$ cat src/rtl/midi_tx_queue.sv
// MIDI OUT transmitter. A message FIFO feeds a 31250-baud UART serialiser; bit timing is counted on clk.
// Optional feature macro: MIDI_TX_RUNNING_STATUS_EN (running-status compression of repeated channel status).
module midi_tx_queue #(
  parameter int CLKS_PER_BIT = 3200,
  parameter int DEPTH        = 4
) (
  input  logic                   clk,
  input  logic                   rst,
  input  logic                   cmd_valid,
  output logic                   cmd_ready,
  input  logic [7:0]             cmd_status,
  input  logic [7:0]             cmd_data1,
  input  logic [7:0]             cmd_data2,
  input  logic [1:0]             cmd_len,
  output logic                   midi_tx,
  output logic                   busy,
  output logic [$clog2(DEPTH):0] fifo_count,
  output logic [1:0]             dbg_state
);
  localparam int PW = $clog2(DEPTH);
  localparam int CW = (CLKS_PER_BIT > 1) ? $clog2(CLKS_PER_BIT) : 1;

  typedef enum logic [1:0] {IDLE, START, DATA, STOP} state_t;

  // Entry layout: {status[25:18], data1[17:10], data2[9:2], len[1:0]}
  logic [25:0]   mem_q [DEPTH];
  logic [PW-1:0] wr_ptr_q, rd_ptr_q;
  logic [PW:0]   count_q, count_d;

  state_t        state_q;
  logic [CW-1:0] cyc_q;
  logic [2:0]    bit_q;
  logic [7:0]    shift_q;
  logic [15:0]   rem_q;
  logic [1:0]    rem_cnt_q;
  logic          tx_q;
`ifdef MIDI_TX_RUNNING_STATUS_EN
  logic [7:0]    last_status_q;
`endif

  logic        push, pop, bit_end;
  logic [25:0] head;
  logic [7:0]  ld_first;
  logic [15:0] ld_rem;
  logic [1:0]  ld_cnt;
  logic        ld_none;

  // Handshake: a message transfers on a rising clk edge where cmd_valid && cmd_ready.
  // cmd_ready depends only on the registered count, so a pop in the same cycle never frees room for a push.
  assign cmd_ready  = (count_q != (PW+1)'(DEPTH));
  assign push       = cmd_valid && cmd_ready && (cmd_len != 2'd0);
  assign bit_end    = (cyc_q == CW'(CLKS_PER_BIT - 1));
  assign pop        = (count_q != '0) &&
                      ((state_q == IDLE) || (state_q == STOP && bit_end && rem_cnt_q == 2'd0));
  assign head       = mem_q[rd_ptr_q];
  assign midi_tx    = tx_q;
  assign busy       = (state_q != IDLE) || (count_q != '0);
  assign fifo_count = count_q;
  assign dbg_state  = state_q;

  always_comb begin
    count_d = count_q;
    if (push && !pop)      count_d = count_q + 1'b1;
    else if (!push && pop) count_d = count_q - 1'b1;
  end

  // Byte list of the message at the FIFO head: first byte plus up to two remaining bytes.
  always_comb begin
    ld_first = head[25:18];
    ld_rem   = {head[9:2], head[17:10]};
    ld_cnt   = head[1:0] - 2'd1;
    ld_none  = 1'b0;
`ifdef MIDI_TX_RUNNING_STATUS_EN
    if (head[25:18] >= 8'h80 && head[25:18] <= 8'hEF && head[25:18] == last_status_q) begin
      ld_first = head[17:10];
      ld_rem   = {8'h00, head[9:2]};
      ld_cnt   = head[1:0] - 2'd2;
      ld_none  = (head[1:0] == 2'd1);
    end
`endif
  end

  always_ff @(posedge clk) begin
    if (push) mem_q[wr_ptr_q] <= {cmd_status, cmd_data1, cmd_data2, cmd_len};
  end

  always_ff @(posedge clk or negedge rst) begin
    if (!rst) begin
      wr_ptr_q <= '0;
      rd_ptr_q <= '0;
      count_q  <= '0;
    end else begin
      if (push) wr_ptr_q <= wr_ptr_q + 1'b1;
      if (pop)  rd_ptr_q <= rd_ptr_q + 1'b1;
      count_q <= count_d;
    end
  end

  always_ff @(posedge clk or negedge rst) begin
    if (!rst) begin
      state_q   <= IDLE;
      cyc_q     <= '0;
      bit_q     <= '0;
      shift_q   <= '0;
      rem_q     <= '0;
      rem_cnt_q <= '0;
      tx_q      <= 1'b1;
`ifdef MIDI_TX_RUNNING_STATUS_EN
      last_status_q <= '0;
`endif
    end else begin
      case (state_q)
        IDLE: ;
        START: begin
          if (bit_end) begin
            cyc_q   <= '0;
            state_q <= DATA;
            tx_q    <= shift_q[0];
          end else begin
            cyc_q <= cyc_q + 1'b1;
          end
        end
        DATA: begin
          if (bit_end) begin
            cyc_q <= '0;
            if (bit_q == 3'd7) begin
              bit_q   <= '0;
              state_q <= STOP;
              tx_q    <= 1'b1;
            end else begin
              bit_q   <= bit_q + 1'b1;
              shift_q <= {1'b0, shift_q[7:1]};
              tx_q    <= shift_q[1];
            end
          end else begin
            cyc_q <= cyc_q + 1'b1;
          end
        end
        STOP: begin
          if (bit_end) begin
            cyc_q <= '0;
            if (rem_cnt_q != 2'd0) begin
              shift_q   <= rem_q[7:0];
              rem_q     <= {8'h00, rem_q[15:8]};
              rem_cnt_q <= rem_cnt_q - 1'b1;
              tx_q      <= 1'b0;
              state_q   <= START;
            end else begin
              state_q <= IDLE;
            end
          end else begin
            cyc_q <= cyc_q + 1'b1;
          end
        end
        default: state_q <= IDLE;
      endcase

      // A pop overrides the IDLE/STOP decision above and starts the next message immediately.
      if (pop) begin
        if (ld_none) begin
          state_q <= IDLE;
          tx_q    <= 1'b1;
        end else begin
          state_q   <= START;
          tx_q      <= 1'b0;
          shift_q   <= ld_first;
          rem_q     <= ld_rem;
          rem_cnt_q <= ld_cnt;
        end
`ifdef MIDI_TX_RUNNING_STATUS_EN
        if (head[25:18] >= 8'h80 && head[25:18] <= 8'hEF) last_status_q <= head[25:18];
        else if (head[25:18] >= 8'hF0 && head[25:18] <= 8'hF7) last_status_q <= 8'h00;
`endif
      end
    end
  end
endmodule

$ cat config.mk
export PLATFORM = asap7
export DESIGN_NAME = midi_tx_queue
export DESIGN_NICKNAME = d
export VERILOG_FILES = /design/src/rtl/midi_tx_queue.sv
export SDC_FILE = /design/constraint.sdc
export NUM_CORES = 1
export LEC_CHECK = 0
export BUFFER_PORTS_ARGS = -buffer_cell BUFx2_ASAP7_75t_R
export CORE_MARGIN = 3
export CORE_UTILIZATION = 65
export CORNER = BC
export DETAILED_ROUTE_END_ITERATION = 12
export GPL_TIMING_DRIVEN = 0
export PLACE_DENSITY = 0.86
export SKIP_CTS_REPAIR_TIMING = 1
export SLEW_MARGIN = 20
export SYNTH_ARGS = -nofsm -noshare
export SYNTH_HDL_FRONTEND = slang
export SYNTH_SLANG_ARGS = --single-unit
$ cat constraint.sdc
# times in ps, capacitances in fF
create_clock -name clk -period 510 [get_ports clk]
set_clock_uncertainty 10 [all_clocks]
set_input_delay 25.5 -clock clk [delete_from_list [all_inputs] [get_ports clk]]
set_output_delay 25.5 -clock clk [all_outputs]
set_load 1 [all_outputs]
# Word-level counts from Yosys, hierarchy flattened
# Memories as Yosys holds them, arrays and structs flattened.
# Index checks and enable logic that the tools add are counted.
# Widths: inputs -> output; s select.
[word_totals]
ff_bits = 51
n_memories = 1
out_inout_bits = 8
ram_bits = 104
[op_classes]
mux = 34
n_eq_ne = 12
addsub = 8
reduce_logical = 29
[mem_list]
columns = ["name", "depth", "width", "read_ports", "rd_clocked_by_memory_dff", "write_ports", "line", "rtl"]
rows = [
  ["mem_q", 4, 26, 1, 0, 1, "26", "logic [25:0] mem_q [DEPTH];"],
]
[op_table]
columns = ["op", "n"]
rows = [
  ["$mux 16", 4],
  ["$mux 8", 5],
  ["$mux 2", 9],
  ["$ne 3x3->1 const B", 6],
  ["$pmux 8 s2", 1],
  ["$reduce_and 5->1", 3],
  ["$reduce_bool 2->1", 7],
  ["$add 12x1->12 const B", 1],
  ["$eq 12x12->1 const B", 1],
  ["$mux 12", 1],
  ["$mux 1", 9],
  ["$mux 3", 3],
  ["$logic_and 1x1->1", 7],
  ["$add 3x1->3 const B", 2],
  ["$pmux 2 s3", 1],
  ["$reduce_bool 3->1", 2],
  ["$add 2x1->2 const B", 2],
  ["$eq 2x2->1 const B", 2],
  ["$logic_not 2->1", 2],
  ["$reduce_bool 4->1", 1],
  ["$sub 2x1->2 const B", 2],
  ["$eq 3x3->1 const B", 1],
  ["$ne 3x2->1 const B", 1],
  ["$pmux 1 s3", 1],
  ["7 further kinds", 9],
]

# Longest topological paths before layout
# Gate-level depths: netlist (run 1).
[logic_depth]
depth_word = 8
ltp_mapped = 9
mapped_depth_nobuf = 5

# Worst setup path before layout (run 1)
# Ideal clock, no wire load.
[synth_timing]
path_type = "register to register"
startpoint = "reg cyc_q[1]"
endpoint = "reg count_q[1] (netlist: fifo_count[1])"
path_stages_with_launch = 8
t_required_ps = 485.1
arrival_ps = 197.9
synth_period_minus_slack_ps = 222.8
setup_slack_ps = 287.2
path_cell_list = "DFFASRHQNx1 OR4x2 NOR2x2 AO32x1 BUFx6f BUFx6f AO31x2 AND4x2"
[synth_between]
elab_chain_cells = 8
elab_cells_between_ends = 10
cone_classes = "eq/ne (1); mux (1); reduce/logical (8)"
[synth_rtl]
columns = ["item", "line", "rtl"]
rows = [
  ["start: declaration", "31", "logic [CW-1:0] cyc_q;"],
  ["start signal: assignment", "120", "cyc_q <= cyc_q + 1'b1;"],
  ["start signal: assignment", "136", "cyc_q <= cyc_q + 1'b1;"],
  ["start signal: assignment", "152", "cyc_q <= cyc_q + 1'b1;"],
  ["$eq 12x12->1 *", "52", "assign bit_end = (cyc_q == CW'(CLKS_PER_BIT - 1));"],
  ["$logic_and 1x1->1 * (2 in a row)", "54", "((state_q == IDLE) || (state_q == STOP && bit_end && rem_cnt_q == 2'd0));"],
  ["$logic_or 1x1->1 *", "54", ""],
  ["$logic_and 1x1->1 *", "53", "assign pop = (count_q != '0) &&"],
  ["$logic_not 1->1", "63", "if (push && !pop) count_d = count_q + 1'b1;"],
  ["$logic_and 1x1->1", "63", ""],
  ["$mux 3 or $reduce_bool 2->1 (tied branches)", "--", ""],
  ["end signal: assignment", "95", "count_q <= count_d;"],
  ["end: declaration", "28", "logic [PW:0] count_q, count_d;"],
]
# Every way passes the cells marked *; elsewhere a longest branch is shown, timed or not.
# A chain may end at the register's enable or synchronous reset.

# Worst setup path in the final report (run 1)
# Same ends and word-level chain as after synthesis.

==> results of run 1 <==
==> cell families (layout without fill, tap and decap cells) <==
family | count (synthesis) | count (layout) | synth area share [%]
DFF | 155 | 155 | 45.43
and+or+nand+nor | 255 | 255 | 21.10
AOI/OAI and AO/OA | 246 | 246 | 23.34
other | 1 | 51 | 0.04001
xor gates and xnor gates | 19 | 19 | 2.787
buffers and inverters | 129 | 303 | 7.309
==> area by class of cell <==
class                      count  share of cell area, %
sequential                   155                  38.27
buffer                        55                  3.652
tap                           94                  2.112
clock inverter                 8                 0.5506
timing repair buffer         143                  8.034
multi-input combinational    520                  39.79
clock buffer                  23                  3.371
tie                           51                  1.719
inverter                      74                  2.506
==> critical path: cells and delay by family, from the launching register on <==
| family | cells | cell delay, ps |
|---|---|---|
| compound gates | 2 | 39 |
| buf+inv | 2 | 34 |
| simple gates | 3 | 87 |
| flops | 1 | 52 |
==> worst max path at each step <==
stage / startpoint / endpoint / cells past startpoint
after floorplan: cyc_q[1]$_DFFE_PN0P_ / fifo_count[1]$_DFFE_PN0P_ / 7
after global placement: cyc_q[1]$_DFFE_PN0P_ / rd_ptr_q[1]$_DFFE_PN0P_ / 7
after detailed placement: cyc_q[1]$_DFFE_PN0P_ / fifo_count[1]$_DFFE_PN0P_ / 7
after CTS: cyc_q[1]$_DFFE_PN0P_ / fifo_count[1]$_DFFE_PN0P_ / 7
after global routing: cyc_q[1]$_DFFE_PN0P_ / fifo_count[1]$_DFFE_PN0P_ / 7
final: cyc_q[1]$_DFFE_PN0P_ / fifo_count[1]$_DFFE_PN0P_ / 7
==> Yosys cell counts, types with 6 or more instances <==
library cell and number:
INVx1_ASAP7_75t_R 73, DFFASRHQNx1_ASAP7_75t_R 51, OR2x2_ASAP7_75t_R 13, AO21x1_ASAP7_75t_R 120, OR3x1_ASAP7_75t_R 7, AO221x1_ASAP7_75t_R 9, OA21x2_ASAP7_75t_R 28, AND3x1_ASAP7_75t_R 12
AND2x2_ASAP7_75t_R 6, DFFHQNx1_ASAP7_75t_R 104, NOR2x1_ASAP7_75t_R 122, OR4x1_ASAP7_75t_R 16, XNOR2x2_ASAP7_75t_R 12, XOR2x2_ASAP7_75t_R 7, AO32x1_ASAP7_75t_R 9, OAI21x1_ASAP7_75t_R 14
BUFx2_ASAP7_75t_R 29, OA211x2_ASAP7_75t_R 54, BUFx3_ASAP7_75t_R 19, NAND2x1_ASAP7_75t_R 65
==> metrics by stage <==
stage	setup WS, ps	std cells	utilization (%)
4_1_cts	269.4	1016	74.47
3_3_place_gp	275.3	985	71.36
3_5_place_dp	273.0	985	71.36
2_1_floorplan	287.2	855	-
5_1_grt	261.7	1123	79.23
6_report	264.1	1123	79.23
==> power by group through the flow <==
stage,Clock [W],Sequential (W),Combinational [W]
global placement,0,0.00101,0.00108
detailed placement,0,0.00102,0.00110
CTS,0.000430,0.00101,0.00110
global route,0.000445,0.00102,0.00122
floorplan,0,0.00100,0.000973
finish,0.000432,0.00101,0.00118
==> per-layer routing <==
metal | part of all wire (%) | wire, um | global-route usage (%)
M4 | 13 | 321 | 2.693
M6 | 0 | 0 | 0
M3 | 51 | 1250 | 15.80
M2 | 32 | 779 | 15.97
M5 | 3.3 | 81 | 2.241
M7 | 0 | 0 | 0
==> registers in the layout, indices dropped and copies added, names as in the netlist, 3 cells and up <==
register	count
bit_q	3
cyc_q	12
fifo_count	3
mem_q	104
rem_q	16
shift_q	8
==> impl_metrics.xml, run 1 <==
<?xml version="1.0" encoding="UTF-8"?>
<metrics>
  <group name="run_status">
    <metric name="outcome" unit="">finished clean</metric>
  </group>
  <group name="pwr">
    <metric name="vdd_ir_drop_max" unit="V">0.005613</metric>
    <metric name="totalPowerFinal" unit="W">0.002622</metric>
    <metric name="switchingPower" unit="W">0.0008976</metric>
    <metric name="p_int" unit="W">0.001724</metric>
    <metric name="p_comb_share" unit="%">45.1</metric>
    <metric name="power_frac_clock" unit="%">16.5</metric>
    <metric name="power.density_cell_area" unit="nW/um^2">20210</metric>
    <metric name="p_leak" unit="nW">73.35</metric>
    <metric name="seq_power_share" unit="%">38.4</metric>
    <metric name="netSwitchingFraction" unit="%">34.23</metric>
  </group>
  <group name="setup_path">
    <metric name="path_class" unit="">flip-flop to flip-flop</metric>
    <metric name="worstReg2RegStart" unit="">cyc_q[1]$_DFFE_PN0P_</metric>
    <metric name="crit_path_end_kind" unit="">flip-flop</metric>
    <metric name="cp_max_stage_cell" unit="">DFFASRHQNx1_ASAP7_75t_R</metric>
    <metric name="crit_chain" unit="">OR4x2, NOR2x2, AO32x1, BUFx6f, BUFx6f, AO31x2, AND4x2</metric>
    <metric name="ff2ff_path_depth" unit="">7</metric>
    <metric name="element_type_at_the_critical_path_start" unit="">flip-flop</metric>
    <metric name="regToRegEndpoint" unit="">fifo_count[1]$_DFFE_PN0P_</metric>
    <metric name="critPathMostFrequentCell" unit="">BUFx6f_ASAP7_75t_R</metric>
    <metric name="regToRegSetupSlack" unit="ps">264</metric>
    <metric name="critPathRequiredTime" unit="ps">547</metric>
    <metric name="max_stage_delay" unit="ps">52</metric>
    <metric name="cp_max_fo" unit="">10</metric>
    <metric name="worst-endpoint-arrival" unit="ps">283</metric>
  </group>
  <group name="cells_and_area">
    <metric name="postLayoutCellArea" unit="um^2">129.8</metric>
    <metric name="layout_commonest_cell" unit="">BUFx2_ASAP7_75t_R</metric>
    <metric name="filler_cell_count" unit="">700</metric>
    <metric name="antennaDiodeCount" unit="">0</metric>
    <metric name="multi_input_area" unit="um^2">51.63</metric>
    <metric name="layout.nets" unit="">1046</metric>
    <metric name="drive_above_1_share" unit="%">35.76</metric>
    <metric name="ff_latch_area" unit="um^2">49.66</metric>
    <metric name="syn_to_final_growth" unit="%">18.70</metric>
    <metric name="final_cell_mix" unit="">175 x BUFx2_ASAP7_75t_R, 122 x NOR2x1_ASAP7_75t_R, 120 x AO21x1_ASAP7_75t_R</metric>
  </group>
  <group name="yosys">
    <metric name="ys_seq_area_share" unit="%">45.43</metric>
    <metric name="synthesis.area" unit="um^2">109.3</metric>
    <metric name="synth_warnings" unit="">1</metric>
    <metric name="ys_types" unit="">40</metric>
    <metric name="yosys_register_bits" unit="">155</metric>
    <metric name="netlist.top_cell.by_area" unit="">DFFHQNx1_ASAP7_75t_R</metric>
    <metric name="synth_ff_type" unit="">DFFHQNx1_ASAP7_75t_R</metric>
    <metric name="synth_top_cell_area_share" unit="%">27.74</metric>
    <metric name="postSynthAreaPerCell" unit="um^2">0.1358</metric>
    <metric name="postSynth.asyncResetShare" unit="%">32.90</metric>
    <metric name="synth_top_cells_by_area" unit="">DFFHQNx1_ASAP7_75t_R 28%, DFFASRHQNx1_ASAP7_75t_R 18%, NOR2x1_ASAP7_75t_R 9.8%</metric>
    <metric name="netlist_instances" unit="">805</metric>
  </group>
  <group name="timing">
    <metric name="finalHoldWorstSlack" unit="ps">1.529</metric>
    <metric name="timing.final.crit_period" unit="ps">245.9</metric>
    <metric name="maxSlewHeadroom" unit="%">49.43</metric>
    <metric name="fin_setup_tns" unit="ps">0</metric>
    <metric name="count_of_endpoints_failing_setup_in_the_final_report" unit="">0</metric>
    <metric name="timing_worst_slew_pin_value" unit="ps">161.8</metric>
    <metric name="max_clock_freq" unit="GHz">4.066</metric>
    <metric name="final-max-slew-violation-count" unit="">0</metric>
    <metric name="rsz0062_at_grt" unit="">no</metric>
    <metric name="hold_viol" unit="">0</metric>
    <metric name="period_share" unit="%">48.22</metric>
  </group>
  <group name="grt">
    <metric name="first_global_vias" unit="">7081</metric>
    <metric name="grt_overflow" unit="">0</metric>
    <metric name="all_layer_global_routing_usage" unit="%">7.588</metric>
    <metric name="grt_max_degree" unit="">52</metric>
    <metric name="grt_first_pass_wirelength" unit="mm">3.581</metric>
  </group>
  <group name="clock_network">
    <metric name="clk_latency" unit="ps">66</metric>
    <metric name="h-tree-depth" unit="">4</metric>
    <metric name="cts_max_path_buffers" unit="">2</metric>
    <metric name="cts_root_buffer" unit="">BUFx4_ASAP7_75t_R</metric>
    <metric name="clock_sink_count" unit="">155</metric>
    <metric name="cts_tree" unit="">built</metric>
    <metric name="clock_transition_at_the_register_clock_pins_on_the_worst_setup_and_hold_paths_after_cts" unit="ps">15</metric>
    <metric name="cts-buffers-inserted" unit="">17</metric>
  </group>
  <group name="detailed_routing">
    <metric name="route.vias.total" unit="">8282</metric>
    <metric name="drtIter0Drc" unit="">190</metric>
    <metric name="drt_first_pass_iters" unit="">4</metric>
    <metric name="drt-wirelength-per-cell" unit="um">2.167</metric>
    <metric name="drt.antenna.violating_nets" unit="">0</metric>
    <metric name="viasPerCell" unit="">7.375</metric>
    <metric name="routed_wl" unit="mm">2.433</metric>
    <metric name="drc" unit="">0</metric>
  </group>
  <group name="placed_design">
    <metric name="place_area" unit="um^2">116.9</metric>
    <metric name="port_buffers" unit="">36</metric>
    <metric name="gpl.final_weighted_congestion" unit="">0.5730</metric>
    <metric name="dp_hpwl" unit="mm">1.657</metric>
  </group>
  <group name="floorplan">
    <metric name="initial_utilization" unit="%">66.75</metric>
    <metric name="design.die.area" unit="um^2">359.8</metric>
    <metric name="design.core.area" unit="um^2">163.8</metric>
    <metric name="fp.dieH" unit="um">18.97</metric>
    <metric name="boundaryPins" unit="">37</metric>
    <metric name="core.rowCount" unit="">47</metric>
    <metric name="floorplan.die.width" unit="um">18.97</metric>
  </group>
  <group name="hold_path">
    <metric name="min_delay_path_class" unit="">input port to flip-flop</metric>
    <metric name="hold_start" unit="">cmd_data2[0]</metric>
    <metric name="hold-path-cell-count" unit="">5</metric>
    <metric name="min_delay_worst_endpoint" unit="">mem_q[0][2]$_DFFE_PP_</metric>
  </group>
  <group name="flow_run">
    <metric name="max_cap_violations" unit="">0</metric>
  </group>
</metrics>
No activity file was read; power rests on OpenSTA's default activity.
==> run 2, diff against run 1 <==
ABC_AREA = 1   (was not set)
CORE_UTILIZATION = 56   (was 65)
PLACE_DENSITY = 0.79   (was 0.86)
clock period = 197 ps   (was 510 ps; I/O delays follow)
==> run 2 against run 1 <==
- sequential share of layout area down 4.8 points
- non-clock buffer count up 99
- fmax up 4.6%
- cell count up 12%
- critical endpoint is now mem_q[2][13]$_DFFE_PP_
- clock power rose to 2.9 times the previous value
- utilization down 2.2 points
- via count up 1.9%
- combinational power up 45%
- synthesized area up 1.3%
- cell area up 14%
- synthesized cell count up 2.0%
- the run now ends with setup timing unresolved
==> impl_metrics.xml, run 2 <==
<?xml version="1.0" encoding="UTF-8"?>
<metrics>
  <group name="grt">
    <metric name="grt_overflow" unit="">0</metric>
    <metric name="grt_first_pass_wirelength" unit="mm">3.382</metric>
    <metric name="all_layer_global_routing_usage" unit="%">6.498</metric>
    <metric name="first_global_vias" unit="">6635</metric>
    <metric name="grt_max_degree" unit="">52</metric>
  </group>
  <group name="hold_path">
    <metric name="min_delay_path_class" unit="">input port to flip-flop</metric>
    <metric name="min_delay_worst_endpoint" unit="">mem_q[0][25]$_DFFE_PP_</metric>
    <metric name="hold_start" unit="">cmd_status[7]</metric>
    <metric name="hold-path-cell-count" unit="">6</metric>
  </group>
  <group name="yosys">
    <metric name="synthesis.area" unit="um^2">110.7</metric>
    <metric name="netlist_instances" unit="">821</metric>
    <metric name="netlist.top_cell.by_area" unit="">DFFHQNx1_ASAP7_75t_R</metric>
    <metric name="leading_cell_type_by_number_of_instances_after_synthesis" unit="">NAND2x1_ASAP7_75t_R</metric>
    <metric name="ys_types" unit="">31</metric>
    <metric name="synth_commonest_cells" unit="">134 x NAND2x1_ASAP7_75t_R, 125 x AO21x1_ASAP7_75t_R, 104 x DFFHQNx1_ASAP7_75t_R</metric>
    <metric name="yosys_register_bits" unit="">155</metric>
    <metric name="synth_top_cell_area_share" unit="%">27.39</metric>
    <metric name="ys_seq_area_share" unit="%">44.86</metric>
    <metric name="postSynthAreaPerCell" unit="um^2">0.1348</metric>
    <metric name="postSynth.asyncResetShare" unit="%">32.90</metric>
    <metric name="synth_warnings" unit="">1</metric>
    <metric name="synth_ff_type" unit="">DFFHQNx1_ASAP7_75t_R</metric>
    <metric name="synth_top_cells_by_area" unit="">DFFHQNx1_ASAP7_75t_R 27%, DFFASRHQNx1_ASAP7_75t_R 17%, NAND2x1_ASAP7_75t_R 11%</metric>
  </group>
  <group name="floorplan">
    <metric name="floorplan.die.width" unit="um">20.06</metric>
    <metric name="design.die.area" unit="um^2">402.4</metric>
    <metric name="boundaryPins" unit="">37</metric>
    <metric name="fp.dieH" unit="um">20.06</metric>
    <metric name="design.core.area" unit="um^2">192.6</metric>
    <metric name="initial_utilization" unit="%">57.48</metric>
    <metric name="core.rowCount" unit="">51</metric>
  </group>
  <group name="cells_and_area">
    <metric name="syn_to_final_growth" unit="%">34.06</metric>
    <metric name="postLayoutCellArea" unit="um^2">148.4</metric>
    <metric name="layout.core_utilization" unit="%">77.06</metric>
    <metric name="top_register" unit="">mem_q</metric>
    <metric name="drive_above_1_share" unit="%">45.68</metric>
    <metric name="ff_latch_area" unit="um^2">49.66</metric>
    <metric name="largest_reg_flops" unit="">104</metric>
    <metric name="multi_input_area" unit="um^2">56.88</metric>
    <metric name="final_cell_mix" unit="">181 x BUFx2_ASAP7_75t_R, 124 x AO21x1_ASAP7_75t_R, 104 x DFFHQNx1_ASAP7_75t_R</metric>
    <metric name="reg_top3" unit="">mem_q: 104 flops, rem_q: 16 flops, cyc_q: 12 flops</metric>
    <metric name="layout_commonest_cell" unit="">BUFx2_ASAP7_75t_R</metric>
    <metric name="layout.nets" unit="">1174</metric>
    <metric name="filler_cell_count" unit="">817</metric>
    <metric name="antennaDiodeCount" unit="">0</metric>
  </group>
  <group name="flow_run">
    <metric name="max_cap_violations" unit="">0</metric>
  </group>
  <group name="setup_path">
    <metric name="critPathLaunch" unit="">fifo_count[1]$_DFFE_PN0P_</metric>
    <metric name="worstReg2RegStart" unit="">fifo_count[1]$_DFFE_PN0P_</metric>
    <metric name="timing.critical_path.buf_inv" unit="">3</metric>
    <metric name="ff2ff_path_depth" unit="">11</metric>
    <metric name="cp_max_fo" unit="">5</metric>
    <metric name="cp_max_stage_cell" unit="">DFFASRHQNx1_ASAP7_75t_R</metric>
    <metric name="max_stage_delay" unit="ps">50</metric>
    <metric name="path_class" unit="">flip-flop to flip-flop</metric>
    <metric name="crit_path_end_kind" unit="">flip-flop</metric>
    <metric name="crit_chain" unit="">AND2x4, NAND2x2, NAND2x1, AO21x2, INVx2, AND2x4, NAND2x2, BUFx6f, BUFx6f, NAND2x1, OA21x2</metric>
    <metric name="worst-endpoint-arrival" unit="ps">280</metric>
    <metric name="element_type_at_the_critical_path_start" unit="">flip-flop</metric>
    <metric name="regToRegSetupSlack" unit="ps">-38</metric>
    <metric name="critPathRequiredTime" unit="ps">242</metric>
    <metric name="family_with_the_most_delay_on_the_worst_path" unit="">simple AND/OR/NAND/NOR gates</metric>
    <metric name="regToRegEndpoint" unit="">mem_q[2][13]$_DFFE_PP_</metric>
  </group>
  <group name="detailed_routing">
    <metric name="drtIter0Drc" unit="">155</metric>
    <metric name="drt-wirelength-per-cell" unit="um">2.064</metric>
    <metric name="drt_first_pass_iters" unit="">4</metric>
    <metric name="viasPerCell" unit="">6.700</metric>
    <metric name="drc" unit="">0</metric>
    <metric name="drt.antenna.violating_nets" unit="">0</metric>
    <metric name="routed_wl" unit="mm">2.601</metric>
    <metric name="route.vias.total" unit="">8442</metric>
  </group>
  <group name="clock_network">
    <metric name="cts-buffers-inserted" unit="">17</metric>
    <metric name="clock_transition_at_the_register_clock_pins_on_the_worst_setup_and_hold_paths_after_cts" unit="ps">14</metric>
    <metric name="clock_sink_count" unit="">155</metric>
    <metric name="clk_latency" unit="ps">65</metric>
    <metric name="cts_max_path_buffers" unit="">2</metric>
    <metric name="cts_root_buffer" unit="">BUFx4_ASAP7_75t_R</metric>
    <metric name="cts_tree" unit="">built</metric>
    <metric name="h-tree-depth" unit="">4</metric>
  </group>
  <group name="placed_design">
    <metric name="port_buffers" unit="">36</metric>
    <metric name="dp_hpwl" unit="mm">1.573</metric>
    <metric name="gpl.final_weighted_congestion" unit="">0.5577</metric>
    <metric name="place_area" unit="um^2">120.1</metric>
  </group>
  <group name="timing">
    <metric name="maxSlewHeadroom" unit="%">40.29</metric>
    <metric name="hold_viol" unit="">0</metric>
    <metric name="max_clock_freq" unit="GHz">4.252</metric>
    <metric name="timing.final.ws_setup" unit="ps">-38.16</metric>
    <metric name="timing_worst_slew_pin_value" unit="ps">191.1</metric>
    <metric name="fin_setup_tns" unit="ps">-4434</metric>
    <metric name="timing.final.crit_period" unit="ps">235.2</metric>
    <metric name="final-max-slew-violation-count" unit="">0</metric>
    <metric name="count_of_endpoints_failing_setup_in_the_final_report" unit="">142</metric>
    <metric name="period_share" unit="%">119.4</metric>
    <metric name="rsz0062_at_grt" unit="">yes</metric>
  </group>
  <group name="run_status">
    <metric name="violations" unit="">setup timing</metric>
    <metric name="outcome" unit="">finished with violations</metric>
  </group>
  <group name="pwr">
    <metric name="power.density_cell_area" unit="nW/um^2">34100</metric>
    <metric name="vdd_ir_drop_max" unit="V">0.01088</metric>
    <metric name="totalPowerFinal" unit="W">0.005060</metric>
    <metric name="p_leak" unit="nW">106.2</metric>
  </group>
</metrics>
[run 2: cell families after synthesis]
| kind of cell | after synthesis | synth area share, % |
|---|---|---|
| xor+xnor | 16 | 2.318 |
| buf+inv | 121 | 6.532 |
| other cells | 1 | 0.03951 |
| simple gates | 244 | 20.60 |
| compound gates | 284 | 25.66 |
| flops | 155 | 44.86 |
[run 2: worst register-to-register path, stage delays in order (launching register included)]
cell                     delay (ps)
DFFASRHQNx1_ASAP7_75t_R          50
AND2x4_ASAP7_75t_R               21
NAND2x2_ASAP7_75t_R               8
NAND2x1_ASAP7_75t_R               8
AO21x2_ASAP7_75t_R               25
INVx2_ASAP7_75t_R                11
AND2x4_ASAP7_75t_R               19
NAND2x2_ASAP7_75t_R              12
BUFx6f_ASAP7_75t_R               20
BUFx6f_ASAP7_75t_R               16
NAND2x1_ASAP7_75t_R              10
OA21x2_ASAP7_75t_R               16
[run 2: worst max-delay path by stage]
| stage | slack, ps | end | cells after the start |
|---|---|---|---|
| floorplan | -42 | shift_q[0]$_DFFE_PN0P_ | 7 |
| global placement | -65 | shift_q[4]$_DFFE_PN0P_ | 7 |
| detailed placement | -65 | shift_q[4]$_DFFE_PN0P_ | 7 |
| CTS | -70 | shift_q[7]$_DFFE_PN0P_ | 7 |
| global route | -44 | shift_q[7]$_DFFE_PN0P_ | 11 |
| finish | -38 | mem_q[2][13]$_DFFE_PP_ | 11 |
[run 2: where the power goes]
group | switching (W) | internal (W) | total (W)
logic | 0.000734 | 0.000976 | 0.00171
clock network | 0.000511 | 0.000734 | 0.00125
registers | 0.000305 | 0.00180 | 0.00211
[run 2: stage by stage]
| step | instances | worst slack, ps | hold WS, ps |
|---|---|---|---|
| after floorplan | 871 | -41.88 | -25.94 |
| final | 1260 | -38.16 | 1.327 |
| after global routing | 1260 | -44.11 | -0.5851 |
| after detailed placement | 1009 | -64.58 | 18.41 |
| after CTS | 1041 | -69.75 | -50.73 |
| after global placement | 1009 | -64.74 | 18.07 |
[run 2: area by class of cell]
class	instances	share of cell area (%)
inverter	77	2.377
clock inverter	10	0.6287
sequential	155	33.46
tie	51	1.503
timing repair inverter	1	0.03930
buffer	43	3.586
clock buffer	22	3.271
multi-input combinational	545	38.32
tap	102	2.004
timing repair buffer	254	14.80
[run 2: routing by layer]
metal	vias up	routed length (um)	global-route usage (%)
M3	492	1361	12.92
M5	0	67	1.787
M6	0	0	0
M2	4653	895	14.64
M7	-	0	0
M4	37	278	2.166
M1	3260	-	-
==> run 3, diff against run 2 <==
BUFFER_PORTS_ARGS = -buffer_cell BUFx4_ASAP7_75t_R   (was -buffer_cell BUFx2_ASAP7_75t_R)
CORE_MARGIN = not set   (was 3)
==> run 3 against run 2 <==
- the run ends with hold timing, setup timing unresolved
- wire length is 5.7% lower
- highest routed layer is now M6
- total power is 3.1% higher
- global-route usage is 3.8 points higher
- count of clock-buffer cells in the layout is 1 higher
- combinational power up 4%
- non-clock buffer count decreased by 37
- first-iteration DRC count decreased by 21%
- cell area decreased by 0.59%
==> impl_metrics.xml, run 3 (same netlist as run 2, synthesis figures left out) <==
<?xml version="1.0" encoding="UTF-8"?>
<metrics>
  <group name="run_status">
    <metric name="outcome" unit="">finished with violations</metric>
    <metric name="violations" unit="">hold timing, setup timing</metric>
  </group>
  <group name="detailed_routing">
    <metric name="m2Wirelength" unit="um">861</metric>
    <metric name="drt_first_pass_iters" unit="">4</metric>
    <metric name="route.m4.wl" unit="um">230</metric>
    <metric name="route.vias.total" unit="">8229</metric>
    <metric name="drtIter0Drc" unit="">122</metric>
    <metric name="drt.antenna.violating_nets" unit="">0</metric>
    <metric name="drc" unit="">0</metric>
    <metric name="top_layer_used" unit="">M6</metric>
    <metric name="viasPerCell" unit="">6.734</metric>
    <metric name="m3_length" unit="mm">1.294</metric>
    <metric name="routed_wl" unit="mm">2.452</metric>
    <metric name="drt-wirelength-per-cell" unit="um">2.007</metric>
  </group>
  <group name="placed_design">
    <metric name="placed_cells_incl_taps" unit="">1009</metric>
    <metric name="gpl.final_weighted_congestion" unit="">0.5673</metric>
    <metric name="port_buffers" unit="">36</metric>
    <metric name="dp_hpwl" unit="mm">1.511</metric>
  </group>
  <group name="grt">
    <metric name="first_global_vias" unit="">6809</metric>
    <metric name="all_layer_global_routing_usage" unit="%">10.28</metric>
    <metric name="grt_max_degree" unit="">52</metric>
    <metric name="grt_first_pass_wirelength" unit="mm">3.404</metric>
    <metric name="grt_overflow" unit="">0</metric>
  </group>
  <group name="cells_and_area">
    <metric name="layout.nets" unit="">1136</metric>
    <metric name="final_cell_mix" unit="">124 x BUFx2_ASAP7_75t_R, 122 x AO21x1_ASAP7_75t_R, 104 x DFFHQNx1_ASAP7_75t_R</metric>
    <metric name="largest_reg_flops" unit="">104</metric>
    <metric name="fin_cells" unit="">1222</metric>
    <metric name="reg_top3" unit="">mem_q: 104 flops, rem_q: 16 flops, cyc_q: 12 flops</metric>
    <metric name="syn_to_final_growth" unit="%">33.27</metric>
    <metric name="drive_above_1_share" unit="%">45.09</metric>
    <metric name="filler_cell_count" unit="">824</metric>
    <metric name="antennaDiodeCount" unit="">0</metric>
    <metric name="layout.core_utilization" unit="%">76.61</metric>
    <metric name="layout_commonest_cell" unit="">BUFx2_ASAP7_75t_R</metric>
    <metric name="top_register" unit="">mem_q</metric>
  </group>
  <group name="timing">
    <metric name="period_share" unit="%">120.4</metric>
    <metric name="rsz0062_at_grt" unit="">yes</metric>
    <metric name="hold_viol" unit="">5</metric>
    <metric name="finalHoldWorstSlack" unit="ps">-1.365</metric>
    <metric name="maxSlewHeadroom" unit="%">47.41</metric>
    <metric name="max_clock_freq" unit="GHz">4.217</metric>
    <metric name="timing.final.ws_setup" unit="ps">-40.11</metric>
    <metric name="timing_worst_slew_pin_value" unit="ps">168.3</metric>
    <metric name="final-max-slew-violation-count" unit="">0</metric>
    <metric name="count_of_endpoints_failing_setup_in_the_final_report" unit="">140</metric>
    <metric name="timing.final.crit_period" unit="ps">237.1</metric>
  </group>
  <group name="floorplan">
    <metric name="fp.dieH" unit="um">16.06</metric>
    <metric name="initial_utilization" unit="%">57.48</metric>
    <metric name="boundaryPins" unit="">37</metric>
    <metric name="floorplan.die.width" unit="um">16.06</metric>
    <metric name="design.core.area" unit="um^2">192.6</metric>
    <metric name="design.die.area" unit="um^2">257.9</metric>
    <metric name="core.rowCount" unit="">51</metric>
  </group>
  <group name="hold_path">
    <metric name="min_delay_path_class" unit="">input port to async pin</metric>
  </group>
  <group name="setup_path">
    <metric name="cp_max_fo" unit="">5</metric>
    <metric name="worstReg2RegStart" unit="">fifo_count[0]$_DFFE_PN0P_</metric>
    <metric name="ff2ff_path_depth" unit="">11</metric>
    <metric name="critPathMostFrequentCell" unit="">NAND2x2_ASAP7_75t_R</metric>
    <metric name="cp_max_stage_cell" unit="">DFFASRHQNx1_ASAP7_75t_R</metric>
    <metric name="path_class" unit="">flip-flop to flip-flop</metric>
    <metric name="max_stage_delay" unit="ps">48</metric>
    <metric name="critPathRequiredTime" unit="ps">240</metric>
    <metric name="worst-endpoint-arrival" unit="ps">280</metric>
    <metric name="element_type_at_the_critical_path_start" unit="">flip-flop</metric>
    <metric name="regToRegSetupSlack" unit="ps">-40</metric>
    <metric name="regToRegEndpoint" unit="">mem_q[1][14]$_DFFE_PP_</metric>
    <metric name="crit_path_end_kind" unit="">flip-flop</metric>
    <metric name="crit_chain" unit="">AND2x4, NAND2x2, NAND2x1, AO21x2, BUFx3, NOR2x2, NAND2x2, BUFx6f, BUFx12f, NAND2x2, OA21x2</metric>
  </group>
  <group name="pwr">
    <metric name="p_leak" unit="nW">106.1</metric>
    <metric name="power.density_cell_area" unit="nW/um^2">35370</metric>
    <metric name="vdd_ir_drop_max" unit="V">0.01240</metric>
    <metric name="totalPowerFinal" unit="W">0.005218</metric>
  </group>
  <group name="clock_network">
    <metric name="clock_sink_count" unit="">155</metric>
    <metric name="cts_root_buffer" unit="">BUFx4_ASAP7_75t_R</metric>
    <metric name="cts-buffers-inserted" unit="">17</metric>
    <metric name="cts_max_path_buffers" unit="">2</metric>
    <metric name="h-tree-depth" unit="">4</metric>
    <metric name="clk_latency" unit="ps">64</metric>
    <metric name="clock_transition_at_the_register_clock_pins_on_the_worst_setup_and_hold_paths_after_cts" unit="ps">13</metric>
    <metric name="cts_tree" unit="">built</metric>
  </group>
  <group name="flow_run">
    <metric name="max_cap_violations" unit="">0</metric>
  </group>
</metrics>
-- run 3: metal layers --
metal	track usage [%]	vias up
M1	-	3184
M2	24.30	4515
M3	21.34	467
M4	2.018	61
M5	2.344	2
M6	0	0
M7	0	-
-- run 3: worst max-delay path: cells and delay by family, from the launching register on --
family,cells,cell delay [ps]
AO/OA/AOI/OAI,2,42
buffers and inverters,3,51
flip-flops,1,48
AND/OR/NAND/NOR,6,67
-- run 3: how the worst max path moves through the flow --
stage	from	to	slack [ps]
finish	fifo_count[0]$_DFFE_PN0P_	mem_q[1][14]$_DFFE_PP_	-40
floorplan	dbg_state[1]$_DFFE_PN0P_	shift_q[0]$_DFFE_PN0P_	-42
global placement	dbg_state[1]$_DFFE_PN0P_	shift_q[4]$_DFFE_PN0P_	-66
CTS	dbg_state[1]$_DFFE_PN0P_	shift_q[4]$_DFFE_PN0P_	-70
detailed placement	dbg_state[1]$_DFFE_PN0P_	shift_q[4]$_DFFE_PN0P_	-67
global route	fifo_count[0]$_DFFE_PN0P_	mem_q[1][14]$_DFFE_PP_	-43
-- run 3: metrics by stage --
stage               instance area, um^2  hold WS, ps  setup WS [ps]  TNS (ps)
floorplan                         114.5       -25.94         -41.88     -3254
global placement                  121.1        20.46         -66.12     -5738
detailed placement                121.1        19.71         -66.60     -5749
CTS                               127.4       -46.30         -69.75     -5593
global route                      147.5        1.188         -43.41     -5128
finish                            147.5       -1.365         -40.11     -4531
-- run 3: final cells by class --
class / count / area [um^2] / area share [%]
plain buffers: 44 / 5.861 / 3.973
clock buffers: 23 / 5.468 / 3.706
clock inverters: 9 / 0.8019 / 0.5435
inverters: 77 / 3.528 / 2.392
multi-input cells: 545 / 57.55 / 39.01
flip-flops and latches: 155 / 49.66 / 33.66
well taps: 102 / 2.974 / 2.016
tie cells: 51 / 2.231 / 1.512
repair buffers: 216 / 19.46 / 13.19
-- run 3: where the power goes --
group | switching, W | leakage, nW | internal, W | total [W]
Combinational | 0.000746 | 79.2 | 0.00102 | 0.00177
Sequential | 0.000316 | 20.9 | 0.00180 | 0.00212
Clock | 0.000509 | 5.95 | 0.000823 | 0.00133
